$ cat src/rtl/mini68k_pkg.sv
// Shared encodings for the mini68k bus interface unit: transfer sizes, FSM states
// and 68000 function codes.
package mini68k_pkg;

    typedef enum logic [1:0] {
        SZ_BYTE = 2'b00,
        SZ_WORD = 2'b01,
        SZ_LONG = 2'b10
    } size_e;

    typedef enum logic [2:0] {
        ST_IDLE,
        ST_ADDR,
        ST_ASSERT,
        ST_WAIT,
        ST_TERM,
        ST_GRANT,
        ST_EXT
    } state_e;

    localparam logic [2:0] FC_USER_DATA = 3'd1;
    localparam logic [2:0] FC_USER_PROG = 3'd2;
    localparam logic [2:0] FC_SUPV_DATA = 3'd5;
    localparam logic [2:0] FC_SUPV_PROG = 3'd6;
    localparam logic [2:0] FC_INT_ACK   = 3'd7;

endpackage

$ cat src/rtl/mini68k_sync.sv
// Reset-to-1 flop chain for the asynchronous, active-low bus handshake inputs.
module mini68k_sync #(
    parameter int STAGES = 2
) (
    input  logic clk,
    input  logic rst_n,
    input  logic d_i,
    output logic q_o
);

    logic [STAGES-1:0] ff_q;

    always_ff @(posedge clk) begin
        if (!rst_n) ff_q <= '1;
        else        ff_q <= STAGES'({ff_q, d_i});
    end

    assign q_o = ff_q[STAGES-1];

endmodule

$ cat src/rtl/mini68k_bus_unit.sv
// 68000-style bus interface unit: core request -> AS/DS/DTACK bus cycles, long splitting
// on a 16-bit bus, bus-error/timeout termination and BR/BG/BGACK arbitration.
module mini68k_bus_unit
    import mini68k_pkg::*;
#(
    parameter int ADDR_W      = 24,
    parameter int DATA_W      = 16,
    parameter int SYNC_STAGES = 2,
    parameter int TIMEOUT_CYC = 255
) (
    input  logic                clk,
    input  logic                rst_n,
    input  logic                req_valid,
    output logic                req_ready,
    input  logic [ADDR_W-1:0]   req_addr,
    input  logic                req_we,
    input  logic [1:0]          req_size,
    input  logic [2:0]          req_fc,
    input  logic [31:0]         req_wdata,
    output logic                rsp_valid,
    output logic [31:0]         rsp_rdata,
    output logic                rsp_berr,
    output logic                rsp_aerr,
    output logic [ADDR_W-1:0]   addr,
    output logic [2:0]          fc,
    output logic                rw,
    output logic                as_n,
    output logic [DATA_W/8-1:0] ds_n,
    output logic [DATA_W-1:0]   data_out,
    input  logic [DATA_W-1:0]   data_in,
    output logic                bus_oe,
    output logic                data_oe,
    input  logic                dtack_n,
    input  logic                berr_n,
    input  logic                br_n,
    output logic                bg_n,
    input  logic                bgack_n
);

    localparam int NL    = DATA_W / 8;
    localparam int OW    = $clog2(NL);
    localparam int CW    = (TIMEOUT_CYC > 0) ? $clog2(TIMEOUT_CYC + 1) : 1;
    localparam bit SPLIT = (DATA_W == 16);

    logic dtack_s, berr_s, br_s, bgack_s;

    mini68k_sync #(.STAGES(SYNC_STAGES)) u_sync_dtack (.clk(clk), .rst_n(rst_n), .d_i(dtack_n), .q_o(dtack_s));
    mini68k_sync #(.STAGES(SYNC_STAGES)) u_sync_berr  (.clk(clk), .rst_n(rst_n), .d_i(berr_n),  .q_o(berr_s));
    mini68k_sync #(.STAGES(SYNC_STAGES)) u_sync_br    (.clk(clk), .rst_n(rst_n), .d_i(br_n),    .q_o(br_s));
    mini68k_sync #(.STAGES(SYNC_STAGES)) u_sync_bgack (.clk(clk), .rst_n(rst_n), .d_i(bgack_n), .q_o(bgack_s));

    state_e            state_q, state_d;
    logic [ADDR_W-1:0] addr_q, addr_d;
    logic [2:0]        fc_q, fc_d;
    logic              rw_q, rw_d;
    logic [1:0]        size_q, size_d;
    logic [31:0]       wdata_q, wdata_d, rdata_q, rdata_d;
    logic              beat_q, beat_d, last_q, last_d;
    logic [CW-1:0]     cnt_q, cnt_d;
    logic              rsp_valid_q, rsp_valid_d, rsp_berr_q, rsp_berr_d, rsp_aerr_q, rsp_aerr_d;

    // Lane geometry of the current beat: nb bytes, placed sh lanes up from lane 0.
    int                nb, sh;
    logic [63:0]       bmask;
    logic [NL-1:0]     lanes;
    logic [31:0]       chunk, rd_piece;
    logic [DATA_W-1:0] wr_lanes;
    logic              long2, misalign, timeout, strobe;

    assign long2 = SPLIT && (size_q == SZ_LONG);

    always_comb begin
        nb = 1;
        if (size_q == SZ_WORD || long2) nb = 2;
        else if (size_q == SZ_LONG)     nb = 4;
        sh       = NL - nb - int'(addr_q[OW-1:0]);
        bmask    = (64'd1 << (8 * nb)) - 64'd1;
        lanes    = NL'((32'd1 << nb) - 32'd1) << sh;
        chunk    = (long2 && !beat_q) ? {16'h0, wdata_q[31:16]} : wdata_q;
        wr_lanes = DATA_W'((64'(chunk) & bmask) << (8 * sh));
        rd_piece = 32'((64'(data_in) >> (8 * sh)) & bmask);
    end

    assign misalign = (req_size == 2'b11)
                   || (req_size == SZ_WORD && req_addr[0])
                   || (req_size == SZ_LONG && (req_addr[0] || (!SPLIT && req_addr[1])));
    assign timeout  = (TIMEOUT_CYC != 0) && (cnt_q == CW'(TIMEOUT_CYC - 1));

    always_comb begin
        state_d     = state_q;
        addr_d      = addr_q;
        fc_d        = fc_q;
        rw_d        = rw_q;
        size_d      = size_q;
        wdata_d     = wdata_q;
        rdata_d     = rdata_q;
        beat_d      = beat_q;
        last_d      = last_q;
        cnt_d       = '0;
        rsp_valid_d = 1'b0;
        rsp_berr_d  = 1'b0;
        rsp_aerr_d  = 1'b0;
        req_ready   = 1'b0;
        case (state_q)
            ST_IDLE: begin
                req_ready = br_s;
                rw_d      = 1'b1;
                if (!br_s) begin
                    state_d = ST_GRANT;
                end else if (req_valid) begin
                    if (misalign) begin
                        rsp_valid_d = 1'b1;
                        rsp_aerr_d  = 1'b1;
                    end else begin
                        state_d = ST_ADDR;
                        addr_d  = req_addr;
                        fc_d    = req_fc;
                        rw_d    = ~req_we;
                        size_d  = req_size;
                        wdata_d = req_wdata;
                        beat_d  = 1'b0;
                    end
                end
            end
            // Hold the address phase until the previous slave has released DTACK.
            ST_ADDR:   if (dtack_s) state_d = ST_ASSERT;
            ST_ASSERT: state_d = ST_WAIT;
            ST_WAIT: begin
                cnt_d = cnt_q + 1'b1;
                if (!berr_s || timeout) begin
                    state_d     = ST_TERM;
                    last_d      = 1'b1;
                    rsp_valid_d = 1'b1;
                    rsp_berr_d  = 1'b1;
                end else if (!dtack_s) begin
                    state_d     = ST_TERM;
                    last_d      = !(long2 && !beat_q);
                    rsp_valid_d = last_d;
                    rdata_d     = (long2 && beat_q) ? {rdata_q[15:0], rd_piece[15:0]} : rd_piece;
                end
            end
            ST_TERM: begin
                if (last_q) begin
                    state_d = ST_IDLE;
                end else begin
                    state_d = ST_ADDR;
                    beat_d  = 1'b1;
                    addr_d  = addr_q + ADDR_W'(2);
                end
            end
            ST_GRANT: begin
                if (!bgack_s)  state_d = ST_EXT;
                else if (br_s) state_d = ST_IDLE;
            end
            ST_EXT:  if (bgack_s && br_s) state_d = ST_IDLE;
            default: state_d = ST_IDLE;
        endcase
    end

    always_ff @(posedge clk) begin
        if (!rst_n) begin
            state_q     <= ST_IDLE;
            addr_q      <= '0;
            fc_q        <= '0;
            rw_q        <= 1'b1;
            size_q      <= SZ_BYTE;
            wdata_q     <= '0;
            rdata_q     <= '0;
            beat_q      <= 1'b0;
            last_q      <= 1'b0;
            cnt_q       <= '0;
            rsp_valid_q <= 1'b0;
            rsp_berr_q  <= 1'b0;
            rsp_aerr_q  <= 1'b0;
        end else begin
            state_q     <= state_d;
            addr_q      <= addr_d;
            fc_q        <= fc_d;
            rw_q        <= rw_d;
            size_q      <= size_d;
            wdata_q     <= wdata_d;
            rdata_q     <= rdata_d;
            beat_q      <= beat_d;
            last_q      <= last_d;
            cnt_q       <= cnt_d;
            rsp_valid_q <= rsp_valid_d;
            rsp_berr_q  <= rsp_berr_d;
            rsp_aerr_q  <= rsp_aerr_d;
        end
    end

    assign strobe    = (state_q == ST_ASSERT) || (state_q == ST_WAIT);
    assign as_n      = ~strobe;
    assign ds_n      = strobe ? ~lanes : '1;
    assign addr      = addr_q;
    assign fc        = fc_q;
    assign rw        = rw_q;
    assign data_out  = wr_lanes;
    assign data_oe   = ~rw_q && (state_q inside {ST_ADDR, ST_ASSERT, ST_WAIT});
    assign bus_oe    = !(state_q inside {ST_GRANT, ST_EXT});
    assign bg_n      = (state_q != ST_GRANT);
    assign rsp_valid = rsp_valid_q;
    assign rsp_rdata = rdata_q;
    assign rsp_berr  = rsp_berr_q;
    assign rsp_aerr  = rsp_aerr_q;

endmodule

$ cat config.mk
export PLATFORM = ihp-sg13g2
export DESIGN_NAME = mini68k_bus_unit
export DESIGN_NICKNAME = d
export VERILOG_FILES = /design/src/rtl/mini68k_pkg.sv /design/src/rtl/mini68k_sync.sv /design/src/rtl/mini68k_bus_unit.sv
export SDC_FILE = /design/constraint.sdc
export NUM_CORES = 1
export LEC_CHECK = 0
export ABC_AREA = 1
export BUFFER_PORTS_ARGS = -buffer_cell sg13g2_buf_2
export CORE_MARGIN = 20
export CORE_UTILIZATION = 45
export DETAILED_ROUTE_END_ITERATION = 10
export PLACE_DENSITY = 0.84
export SLEW_MARGIN = 10
export SYNTH_ARGS = -nofsm -noshare
export SYNTH_HDL_FRONTEND = slang
export SYNTH_HIERARCHICAL = 1
export SYNTH_SLANG_ARGS = --single-unit
export TNS_END_PERCENT = 50
$ cat constraint.sdc
create_clock -name clk -period 1.73 [get_ports clk]
set_input_delay 0.173 -clock clk [delete_from_list [all_inputs] [get_ports clk]]
set_output_delay 0.173 -clock clk [all_outputs]
set_load 0.02 [all_outputs]
---- Word-level counts from Yosys, hierarchy flattened ----
Index checks and enable logic that the tools add are counted.
storage, ports and cells
  bits in registers ....................... 118
operators by class
  add/sub/neg operators ................... 6
  eq/ne operators ......................... 24
  shift operators ......................... 5
  muxes and demuxes ....................... 39
  bitwise gates (word level) .............. 9
  reductions and logical operators ........ 26
operators with widths
  operator                                             number
  two-way mux 24 bit                                   4
  two-way mux 32 bit                                   3
  AND 32 x 64 -> 64 bit                                1
  << shifter 1 x 32 -> 64 bit (first input constant)   1
  << shifter 64 x 32 -> 16 bit                         1
  subtractor 64 x 1 -> 64 bit (second input constant)  1
  one-hot mux 24 bit (2 select lines)                  1
  AND 32 bit                                           1
  << shifter 1 x 32 -> 2 bit (first input constant)    1
  << shifter 2 x 32 -> 2 bit                           1
  >> shifter 16 x 32 -> 32 bit                         1
  subtractor 3 x 32 -> 32 bit (first input constant)   1
  subtractor 32 x 2 -> 32 bit                          1
  two-way mux 3 bit                                    10
  adder 24 x 2 -> 24 bit (second input constant)       1
  one-hot mux 3 bit (7 select lines)                   1
  two-way mux 1 bit                                    17
  inequality test 3 bit (second input constant)        5
  inequality test 2 bit (second input constant)        5
  == test 3 bit (second input constant)                3
  adder 8 x 1 -> 8 bit (second input constant)         1
  == test 8 bit (second input constant)                1
  == test 2 bit (second input constant)                3
  == test 3 x 2 -> 1 bit (second input constant)       2
  19 further kinds                                     42

---- Logic depth before layout (Yosys ltp) ----
Gate-level depths: netlist (run 1).
  word-level depth ........................ 8
  depth in mapped cells ................... 14
  depth with buffers taken out ............ 13

---- Cells and area by module ----
The synthesis (run 1) kept the hierarchy.
by module, submodules not included
  module            times used  cells each  area an instance (µm²)  seq. area each (µm²)
  mini68k_bus_unit  1           677         10,099.7                5,388.8
  mini68k_sync      4           7           141.5                   98.0

---- Worst setup path after synthesis (run 1) ----
No wires, ideal clock.
  path kind ............................... reg2reg
  from .................................... reg addr_q[2] (netlist: addr[2])
  to ...................................... reg addr_q[23] (netlist: addr[23])
  setup time .............................. 124 ps
  arrival ................................. 1,707 ps
  required time ........................... 1,606 ps
  setup slack ............................. -101 ps
  stages on the path, launching flop included .. 13
  buffers on the path ..................... 0
  cell sequence ........................... dfrbpq_1 nand2_2 nor3_2 nand4_1 nor3_2 nand4_1 nor3_2 nand3_1 nor3_2 nand2_2 nand2_2 nand3_1 a21oi_2
on the way
  word-level cells in the longest chain between the ends .. 3
ends and longest elaborated chain
  what                                 RTL line                 RTL
  start, declared                      mini68k_bus_unit.sv:53   logic [ADDR_W-1:0] addr_q, addr_d;
  start signal, assigned               mini68k_bus_unit.sv:177  addr_q <= addr_d;
  adder 24 x 2 -> 24 bit               mini68k_bus_unit.sv:148  addr_d = addr_q + ADDR_W'(2);
  two-way mux 24 bit                   mini68k_bus_unit.sv:143  if (last_q) begin
  one-hot mux 24 bit (2 select lines)  mini68k_bus_unit.sv:104  case (state_q)
Every way passes these cells. The select of a mux whose other input is x is not followed.
A chain may end at the register's enable or synchronous reset.

---- Worst setup path in the final report (run 1) ----
  from .................................... reg addr_q[1] (netlist: addr[1])
  to ...................................... reg addr_q[22] (netlist: addr[22])
Same word-level chain as after synthesis.

==> results of run 1 <==
==> sequential cells by signal (all words and copies together), names as in the netlist <==
register	flops
cnt_q	8
beat_q	1
u_sync_berr/ff_q	2
u_sync_bgack/ff_q	2
u_sync_br/ff_q	2
wdata_q	32
rw	1
rsp_rdata	32
size_q	2
rsp_aerr	1
state_q	3
fc	3
addr	24
u_sync_dtack/ff_q	2
rsp_berr	1
last_q	1
rsp_valid	1
==> stage by stage <==
| step | instances | setup slack (ns) |
|---|---|---|
| 5_1_grt | 1130 | -0.157 |
| 3_3_place_gp | 1020 | 0.119 |
| 3_5_place_dp | 1020 | 0.0554 |
| 4_1_cts | 1109 | 0.00242 |
| 6_report | 1130 | -0.00247 |
| 2_1_floorplan | 818 | -0.0564 |
==> repair_timing <==
item	CTS	global route
setup buffers	0	16
hold endpoints to repair	29	5
endpoints found under the setup margin	0	36
resized for setup	0	12
hold buffers	29	5
==> power by group through the flow <==
stage	clock network [uW]	logic, uW	registers (uW)
2_1_floorplan	0	1250	4570
4_1_cts	3870	2240	4500
5_1_grt	4010	2570	4540
6_report	3860	2330	4510
3_3_place_gp	0	2130	4520
3_5_place_dp	0	2180	4530
==> cell usage after synthesis (3+ instances only) <==
cell type | count | share of area, %
dfrbpq_1 | 118 | 54
a21oi_1 | 97 | 8.3
inv_1 | 83 | 4.2
nor2_1 | 81 | 5.5
o21ai_1 | 74 | 6.3
nand2_1 | 52 | 3.5
nor3_1 | 38 | 3.2
buf_1 | 34 | 2.3
nand3_1 | 29 | 2.5
a22oi_1 | 27 | 2.7
nand2b_1 | 14 | 1.2
nand2_2 | 11 | 1.1
inv_2 | 9 | 0.61
a221oi_1 | 5 | 0.68
tiehi | 5 | 0.34
buf_2 | 4 | 0.34
nor2b_1 | 4 | 0.34
nor3_2 | 4 | 0.61
nand4_1 | 3 | 0.31
xnor2_1 | 3 | 0.41
==> worst max-delay path, stage by stage (launching register included) <==
cell and delay [ns]:
dfrbpq_2 0.19, nand2_2 0.07, nor3_2 0.09, nand4_1 0.16, nor3_2 0.13, nand4_1 0.15
nor3_2 0.17, nand3_1 0.11, buf_4 0.10, nor3_2 0.17, buf_1 0.12, o21ai_1 0.07
a21oi_1 0.08
==> cells by family (layout without fill, tap and decap cells) <==
logic type / after synthesis / after routing
compound gates: 205 / 205
xor+xnor: 4 / 4
buf+inv: 131 / 443
flops: 118 / 118
other cells: 5 / 118
simple gates: 242 / 242
==> path summary, 6_finish.rpt <==
path	start	end	slack, ns	cells past startpoint
setup reg to reg	addr[1]$_SDFFE_PN0P_	addr[22]$_SDFFE_PN0P_	-0.002	12
setup / recovery	addr[1]$_SDFFE_PN0P_	addr[22]$_SDFFE_PN0P_	-0.002	12
hold reg to reg	u_sync_berr/ff_q[0]$_SDFF_PN1_	u_sync_berr/ff_q[1]$_SDFF_PN1_	0.26	2
hold / removal	data_in[15]	rsp_rdata[15]$_SDFFE_PN0P_	0.02	3
==> area by class of cell <==
| type | count | area (um^2) | share of cell area (%) |
|---|---|---|---|
| tie cells | 118 | 856 | 5.51 |
| multi-input cells | 451 | 4040 | 26.0 |
| inverters | 92 | 521 | 3.35 |
| clock buffers | 50 | 1510 | 9.72 |
| clock inverters | 10 | 54.4 | 0.350 |
| flip-flops and latches | 118 | 5790 | 37.2 |
| repair buffers | 291 | 2780 | 17.9 |
==> routing by layer <==
metal	GRT usage, %	vias to the layer above	part of all wire [%]
Metal1	-	3172	-
Metal2	24.6	2752	56
Metal3	13.8	178	40
Metal4	0.288	0	4.1
Metal5	0	-	0
==> flow_metrics.py, run 1 <==
metrics = {
    "run_status": {
        "status": "complete, but fails checks",
        "violations": "max-fanout violations, negative setup slack",
    },
    "timing": {
        "setup_viol": 1,
        "min_period_ns": 1.73,
        "fmax_mhz": 577,
        "drv_fanout": 1,
        "slew_violations": 0,
        "holdWs_ns": 0.0221,
        "post-route-period-util_pct": 100,
        "fin_ws_ns": -0.00247,
        "rsz0062_at_grt": "yes",
        "tightest_slew_ns": 0.260,
        "hold_viol_final": 0,
        "tns_ns": -0.00247,
        "clock_skew_ns": 0.00567,
        "slew_headroom_pct": 89.6,
    },
    "pwr": {
        "p_leak_uw": 0.596,
        "p_comb_share_pct": 21.8,
        "power.internal_uw": 7910,
        "clkPwrFrac_pct": 36.1,
        "power_switching_uw": 2800,
        "peakVddDrop_mv": 14.0,
        "pwr-share-seq_pct": 42.1,
        "total_power_uw": 10700,
        "swShare_pct": 26.1,
        "p_per_area_mw_per_mm2": 688,
    },
    "logic_synthesis": {
        "synthMuxAreaShare_pct": 0,
        "ys_seq_area_share_pct": 54.2,
        "avgSynthCellArea_um2": 15.1,
        "synth_warnings": 7,
        "synth_flop_cell": "dfrbpq_1",
        "synth-xor-area-share_pct": 0.544,
        "synth_simple_gate_area_share_pct": 19.0,
        "postSynthCellCount": 705,
        "synth-seq-cells": 118,
        "ys_types": 30,
        "synth_comb_area_leader": "simple AND/OR/NAND/NOR gates",
        "syn_area_mm2": 0.0107,
        "synth-compound-area-share_pct": 18.2,
    },
    "clock_tree": {
        "root_buffer": "buf_8",
        "cts_tree": "done",
        "clock_latency_ns": 0.37,
        "path_clk_slew_ns": 0.02,
        "cts_buffers": 49,
        "cts_max_level": 5,
        "cts_sinks": 118,
        "clock_path_buffers": 3,
    },
    "routing": {
        "wl_per_cell_um": 23.9,
        "totalWireLength_mm": 27.0,
        "drc": 0,
        "vias_per_cell": 5.40,
        "wl_metal2_mm": 15.2,
        "via_count": 6102,
        "wl_metal4_mm": 1.10,
        "drt-pass1-iter-count": 5,
        "drtIter0Drc": 346,
        "wl_metal3_mm": 10.7,
        "ant_nets": 0,
    },
    "grt": {
        "antenna_found_initial": 0,
        "grt_pass1_vias": 5899,
        "grt_usage_pct": 9.37,
        "grt_pass1_wl_mm": 39.6,
        "grt_max_degree": 17,
        "grt-ovfl-total": 0,
    },
    "placed_design": {
        "place_area_mm2": 0.0133,
        "io_buffers": 170,
        "dp_hpwl_mm": 19.9,
        "finalWeightedCongestion": 0.524,
    },
    "setup_path": {
        "crit_arrival_ns": 1.96,
        "critPathMaxFanout": 5,
        "cp-start-kind": "register",
        "worst_setup_path_end_kind": "register",
        "critPathKind": "register to register",
        "critical_path_required_ns": 1.96,
    },
    "die": {
        "rows": 40,
        "start_util_pct": 45.9,
        "dieArea_mm2": 0.0376,
        "io_pins": 171,
        "die_h_um": 194,
        "core-area_mm2": 0.0232,
        "die_x_um": 194,
        "nWellTaps": 0,
    },
    "layout": {
        "drive_gt1_share_pct": 23.7,
        "fin_area_mm2": 0.0156,
        "fillers": 1127,
        "diodes": 0,
        "final_nets": 1206,
        "final_util_pct": 67.0,
        "mostFrequentLayoutCell": "buf_2",
        "area_delta_synth_final_pct": 45.8,
        "layout_common_cells": "180 x buf_2, 118 x tiehi, 114 x dfrbpq_1",
    },
    "flow_run": {
        "drv_cap": 0,
    },
    "hold_path": {
        "worstHoldPathType": "input port to register",
    },
}
No activity file was read; power rests on OpenSTA's default activity.
==> run 2: changes to the inputs <==
Settings changed: CORE_MARGIN 20 to not set, SKIP_CTS_REPAIR_TIMING set to 1.
==> run 2 against run 1 <==
The run ends with max-fanout violations unresolved. Combinational power hardly changed. Routed wire length is 2.0% lower. Utilization hardly changed. Global-route usage hardly changed. Setup slack better by 0.062 ns. Total power is 0.27% lower. Clock-buffer cell count stayed put. First-iteration DRC count is 12% higher. Fmax is 3.7% higher. Non-clock buffer count is 3 lower. Register-to-register slack better by 0.06 ns. Critical path type unchanged. Critical endpoint is now addr[23]$_SDFFE_PN0P_.
==> flow_metrics.py, run 2 (synthesis results as in run 1) <==
metrics = {
    "run_status": {
        "status": "complete, but fails checks",
        "violations": "max-fanout violations",
    },
    "clock_tree": {
        "root_buffer": "buf_8",
        "cts_buffers": 49,
        "cts_sinks": 118,
        "cts_max_level": 5,
        "clock_path_buffers": 3,
        "cts_tree": "done",
        "clock_latency_ns": 0.37,
        "path_clk_slew_ns": 0.02,
    },
    "timing": {
        "hold_viol_final": 0,
        "fmax_mhz": 599,
        "clock_skew_ns": 0.00902,
        "drv_fanout": 1,
        "setup_viol": 0,
        "slew_violations": 0,
        "tightest_slew_ns": 0.300,
        "post-route-period-util_pct": 96.6,
        "slew_headroom_pct": 88.0,
        "fin_ws_ns": 0.0595,
        "rsz0062_at_grt": "yes",
        "tns_ns": 0,
        "min_period_ns": 1.67,
    },
    "setup_path": {
        "slowest_stage": "dfrbpq_2",
        "critPathMaxFanout": 5,
        "critical_path_required_ns": 1.97,
        "critPathKind": "register to register",
        "worst_setup_path_end_kind": "register",
        "cp-start-kind": "register",
        "crit_buf_inv": 1,
        "crit_arrival_ns": 1.91,
        "path_delay_family": "simple AND/OR/NAND/NOR gates",
        "path_cells": "nand2_2 > nor3_2 > nand4_1 > nor3_2 > nand4_1 > nor3_2 > nand3_1 > buf_4 > nor3_2 > nand2_2 > nand2_2 > nand3_1 > a21oi_2",
        "cp_common_cell": "nor3_2",
        "cp_slowest_stage_delay_ns": 0.19,
    },
    "flow_run": {
        "drv_cap": 0,
    },
    "grt": {
        "grt_pass1_vias": 5753,
        "grt-ovfl-total": 0,
        "antenna_found_initial": 0,
        "grt_max_degree": 17,
        "grt_usage_pct": 9.34,
        "grt_pass1_wl_mm": 38.2,
    },
    "routing": {
        "drc": 0,
        "vias_per_cell": 5.40,
        "via_count": 6081,
        "drt-pass1-iter-count": 7,
        "wl_per_cell_um": 23.5,
        "drtIter0Drc": 389,
        "ant_nets": 0,
        "totalWireLength_mm": 26.5,
    },
    "layout": {
        "drive_gt1_share_pct": 24.2,
        "final_nets": 1203,
        "instances_no_fill": 1127,
        "fillers": 1111,
        "mostFrequentLayoutCell": "buf_2",
        "final_util_pct": 67.0,
        "area_delta_synth_final_pct": 45.8,
        "layout_common_cells": "181 x buf_2, 118 x tiehi, 114 x dfrbpq_1",
        "diodes": 0,
    },
    "placed_design": {
        "dp_hpwl_mm": 19.7,
        "io_buffers": 170,
        "finalWeightedCongestion": 0.530,
        "placed_cells": 1019,
        "place_ws_ns": 0.0159,
    },
    "die": {
        "dieArea_mm2": 0.0357,
        "io_pins": 171,
        "die_x_um": 189,
        "die_h_um": 189,
        "nWellTaps": 0,
        "start_util_pct": 45.9,
        "core-area_mm2": 0.0232,
        "rows": 40,
    },
    "pwr": {
        "peakVddDrop_mv": 32.2,
        "p_per_area_mw_per_mm2": 686,
        "p_leak_uw": 0.598,
    },
    "hold_path": {
        "worstHoldPathType": "input port to register",
    },
}
==> run 2: cell types whose count changed in the layout (fill, tap and decap cells not counted), sizes merged <==
cell and change:
buf -4, dlygate4sd3 +1
==> run 2: through the flow <==
stage | area [um^2] | hold slack, ns | total power (uW)
2_1_floorplan | 11500 | 0.239 | 5820
3_3_place_gp | 13300 | 0.253 | 6650
3_5_place_dp | 13300 | 0.254 | 6710
4_1_cts | 14800 | -0.0540 | 10600
5_1_grt | 15500 | -0.00284 | 11100
6_report | 15500 | 0.0167 | 10700
==> run 2: path summary, 6_finish.rpt <==
check / slack, ns / from / to / cells after the start
worst min-delay path: 0.02 / data_in[9] / rsp_rdata[9]$_SDFFE_PN0P_ / 3
worst min register to register: 0.26 / u_sync_dtack/ff_q[0]$_SDFF_PN1_ / u_sync_dtack/ff_q[1]$_SDFF_PN1_ / 2
worst max-delay path: 0.06 / addr[1]$_SDFFE_PN0P_ / addr[23]$_SDFFE_PN0P_ / 13
worst max register to register: 0.06 / addr[1]$_SDFFE_PN0P_ / addr[23]$_SDFFE_PN0P_ / 13
==> run 2: worst min-delay path, stage by stage <==
cell,delay [ns]
buf_2,0.07
a21oi_1,0.07
nor3_1,0.04
==> run 2: metal layers <==
layer	track usage (%)	wire [um]
Metal5	0	0
Metal4	0.250	1340
Metal3	13.5	10400
Metal2	24.9	14800
==> run 2: area by class of cell <==
type | instances | area, um^2 | area share, %
flip-flops and latches | 118 | 5790 | 37.2
repair buffers | 288 | 2770 | 17.8
inverters | 92 | 526 | 3.38
clock buffers | 50 | 1510 | 9.72
multi-input cells | 451 | 4050 | 26.0
tie cells | 118 | 856 | 5.51
clock inverters | 10 | 54.4 | 0.350
==> run 2: where the power goes <==
group	switching [uW]	internal, uW
Clock	1080	2760
Sequential	194	4320
Combinational	1490	830
Total	2760	7910
==> run 3: changes to the inputs <==
Settings changed: SETUP_SLACK_MARGIN set to 0.4, SKIP_LAST_GASP set to 1.
==> run 3 against run 2 <==
The flow still finishes with violations (max-fanout violations). Sequential cell count stayed put. Routed wire length is 7.9% higher. First-iteration DRC count is 17% higher. Clock power hardly changed. Sequential share of layout area is 1.7 points lower. Critical endpoint unchanged. Utilization is 3.4 points higher. Non-clock buffer count is 27 higher. Highest routed layer unchanged.
==> flow_metrics.py, run 3 (synthesis results as in run 1) <==
metrics = {
    "routing": {
        "wl_metal2_mm": 15.8,
        "wl_metal4_mm": 1.31,
        "routed.top_layer": "Metal4",
        "totalWireLength_mm": 28.6,
        "wl_per_cell_um": 24.7,
        "vias_per_cell": 5.41,
        "ant_nets": 0,
        "drt-pass1-iter-count": 4,
        "drc": 0,
        "wl_metal3_mm": 11.4,
        "drtIter0Drc": 455,
        "via_count": 6246,
    },
    "die": {
        "nWellTaps": 0,
        "dieArea_mm2": 0.0357,
        "start_util_pct": 45.9,
        "io_pins": 171,
        "core-area_mm2": 0.0232,
        "rows": 40,
        "die_h_um": 189,
        "die_x_um": 189,
    },
    "run_status": {
        "violations": "max-fanout violations",
        "status": "complete, but fails checks",
    },
    "setup_path": {
        "critPathKind": "register to register",
        "r2r-end": "addr[23]$_SDFFE_PN0P_",
        "critical_path_required_ns": 1.97,
        "cp-start-kind": "register",
        "worst_setup_path_end_kind": "register",
        "critPathMaxFanout": 5,
        "crit_arrival_ns": 1.96,
        "r2r_start": "addr[2]$_SDFFE_PN0P_",
        "reg2regPathDepth": 12,
        "reg2reg_slack_ns": 0.009,
    },
    "placed_design": {
        "dp_hpwl_mm": 19.5,
        "place_area_mm2": 0.0133,
        "io_buffers": 170,
        "place_ws_ns": -0.00708,
        "finalWeightedCongestion": 0.568,
    },
    "timing": {
        "clock_skew_ns": 0.00582,
        "slew_violations": 0,
        "rsz0062_at_grt": "yes",
        "fmax_mhz": 581,
        "setup_viol": 0,
        "slew_headroom_pct": 86.6,
        "drv_fanout": 1,
        "min_period_ns": 1.72,
        "hold_viol_final": 0,
        "post-route-period-util_pct": 99.5,
        "tightest_slew_ns": 0.335,
        "fin_ws_ns": 0.00884,
    },
    "layout": {
        "diodes": 0,
        "fillers": 1075,
        "layout_common_cells": "178 x buf_2, 118 x tiehi, 109 x dfrbpq_1",
        "final_nets": 1230,
        "fin_area_mm2": 0.0163,
        "area_delta_synth_final_pct": 53.1,
        "drive_gt1_share_pct": 30.2,
        "mostFrequentLayoutCell": "buf_2",
    },
    "grt": {
        "grt_pass1_vias": 5942,
        "grt_pass1_wl_mm": 39.0,
        "antenna_found_initial": 0,
        "grt-ovfl-total": 0,
        "grt_max_degree": 17,
        "grt_usage_pct": 9.55,
    },
    "hold_path": {
        "worstHoldEndpoint": "wdata_q[29]$_SDFFE_PN0P_",
        "min_path_cells": 3,
        "worstHoldPathType": "input port to register",
        "holdCritStartpoint": "req_wdata[29]",
    },
    "clock_tree": {
        "path_clk_slew_ns": 0.02,
        "cts_tree": "done",
        "clock_path_buffers": 3,
        "cts_max_level": 5,
        "cts_buffers": 49,
        "root_buffer": "buf_8",
        "cts_sinks": 118,
        "clock_latency_ns": 0.37,
    },
    "pwr": {
        "total_power_uw": 11300,
        "p_per_area_mw_per_mm2": 691,
        "peakVddDrop_mv": 7.32,
        "p_leak_uw": 0.564,
    },
    "flow_run": {
        "drv_cap": 0,
    },
}
-- run 3: metrics by stage --
stage               TNS [ns]  util (%)  hold WS [ns]  cells
floorplan             -0.107         -         0.239    818
global placement           0      57.3         0.255   1021
detailed placement  -0.00708      57.3         0.260   1021
CTS                   -0.118      64.1       -0.0626   1081
global route          -0.384      70.3       0.00111   1154
finish                     0      70.3        0.0165   1154
-- run 3: cell type report --
class	instances	area (um^2)	area share, %
timing repair buffer	315	3340	20.5
clock inverter	10	54.4	0.333
clock buffer	50	1510	9.26
sequential	118	5800	35.5
inverter	92	553	3.39
multi-input combinational	451	4210	25.8
tie	118	856	5.24
-- run 3: worst max-delay path by stage --
stage,start,to,slack [ns],cells past startpoint
2_1_floorplan,addr[2]$_SDFFE_PN0P_,addr[23]$_SDFFE_PN0P_,-0.06,12
3_3_place_gp,addr[2]$_SDFFE_PN0P_,addr[23]$_SDFFE_PN0P_,0.06,12
3_5_place_dp,addr[2]$_SDFFE_PN0P_,addr[23]$_SDFFE_PN0P_,-0.007,12
4_1_cts,size_q[1]$_SDFFE_PN0P_,data_out[10],-0.03,8
5_1_grt,addr[2]$_SDFFE_PN0P_,addr[23]$_SDFFE_PN0P_,-0.1,12
6_report,addr[2]$_SDFFE_PN0P_,addr[23]$_SDFFE_PN0P_,0.009,12
-- run 3: critical path, stage by stage, from the launching register on --
cell      delay [ns]
dfrbpq_2        0.18
nand2_2         0.07
nor3_2          0.11
nand4_1         0.16
nor3_2          0.11
nand4_1         0.15
nor3_2          0.14
nand3_1         0.21
nor3_2          0.21
nand2_2         0.08
nand2_2         0.03
nand3_1         0.08
a21oi_2         0.07
-- run 3: metal layers --
| layer | up-vias | track usage, % |
|---|---|---|
| Metal1 | 3224 | - |
| Metal2 | 2809 | 24.7 |
| Metal3 | 213 | 14.6 |
| Metal4 | 0 | 0.0625 |
| Metal5 | - | 0 |
-- run 3: power by group --
part           total [uW]  switching, uW  internal, uW
clock network        3850           1090          2760
registers            4530            199          4330
logic                2910           1680          1230
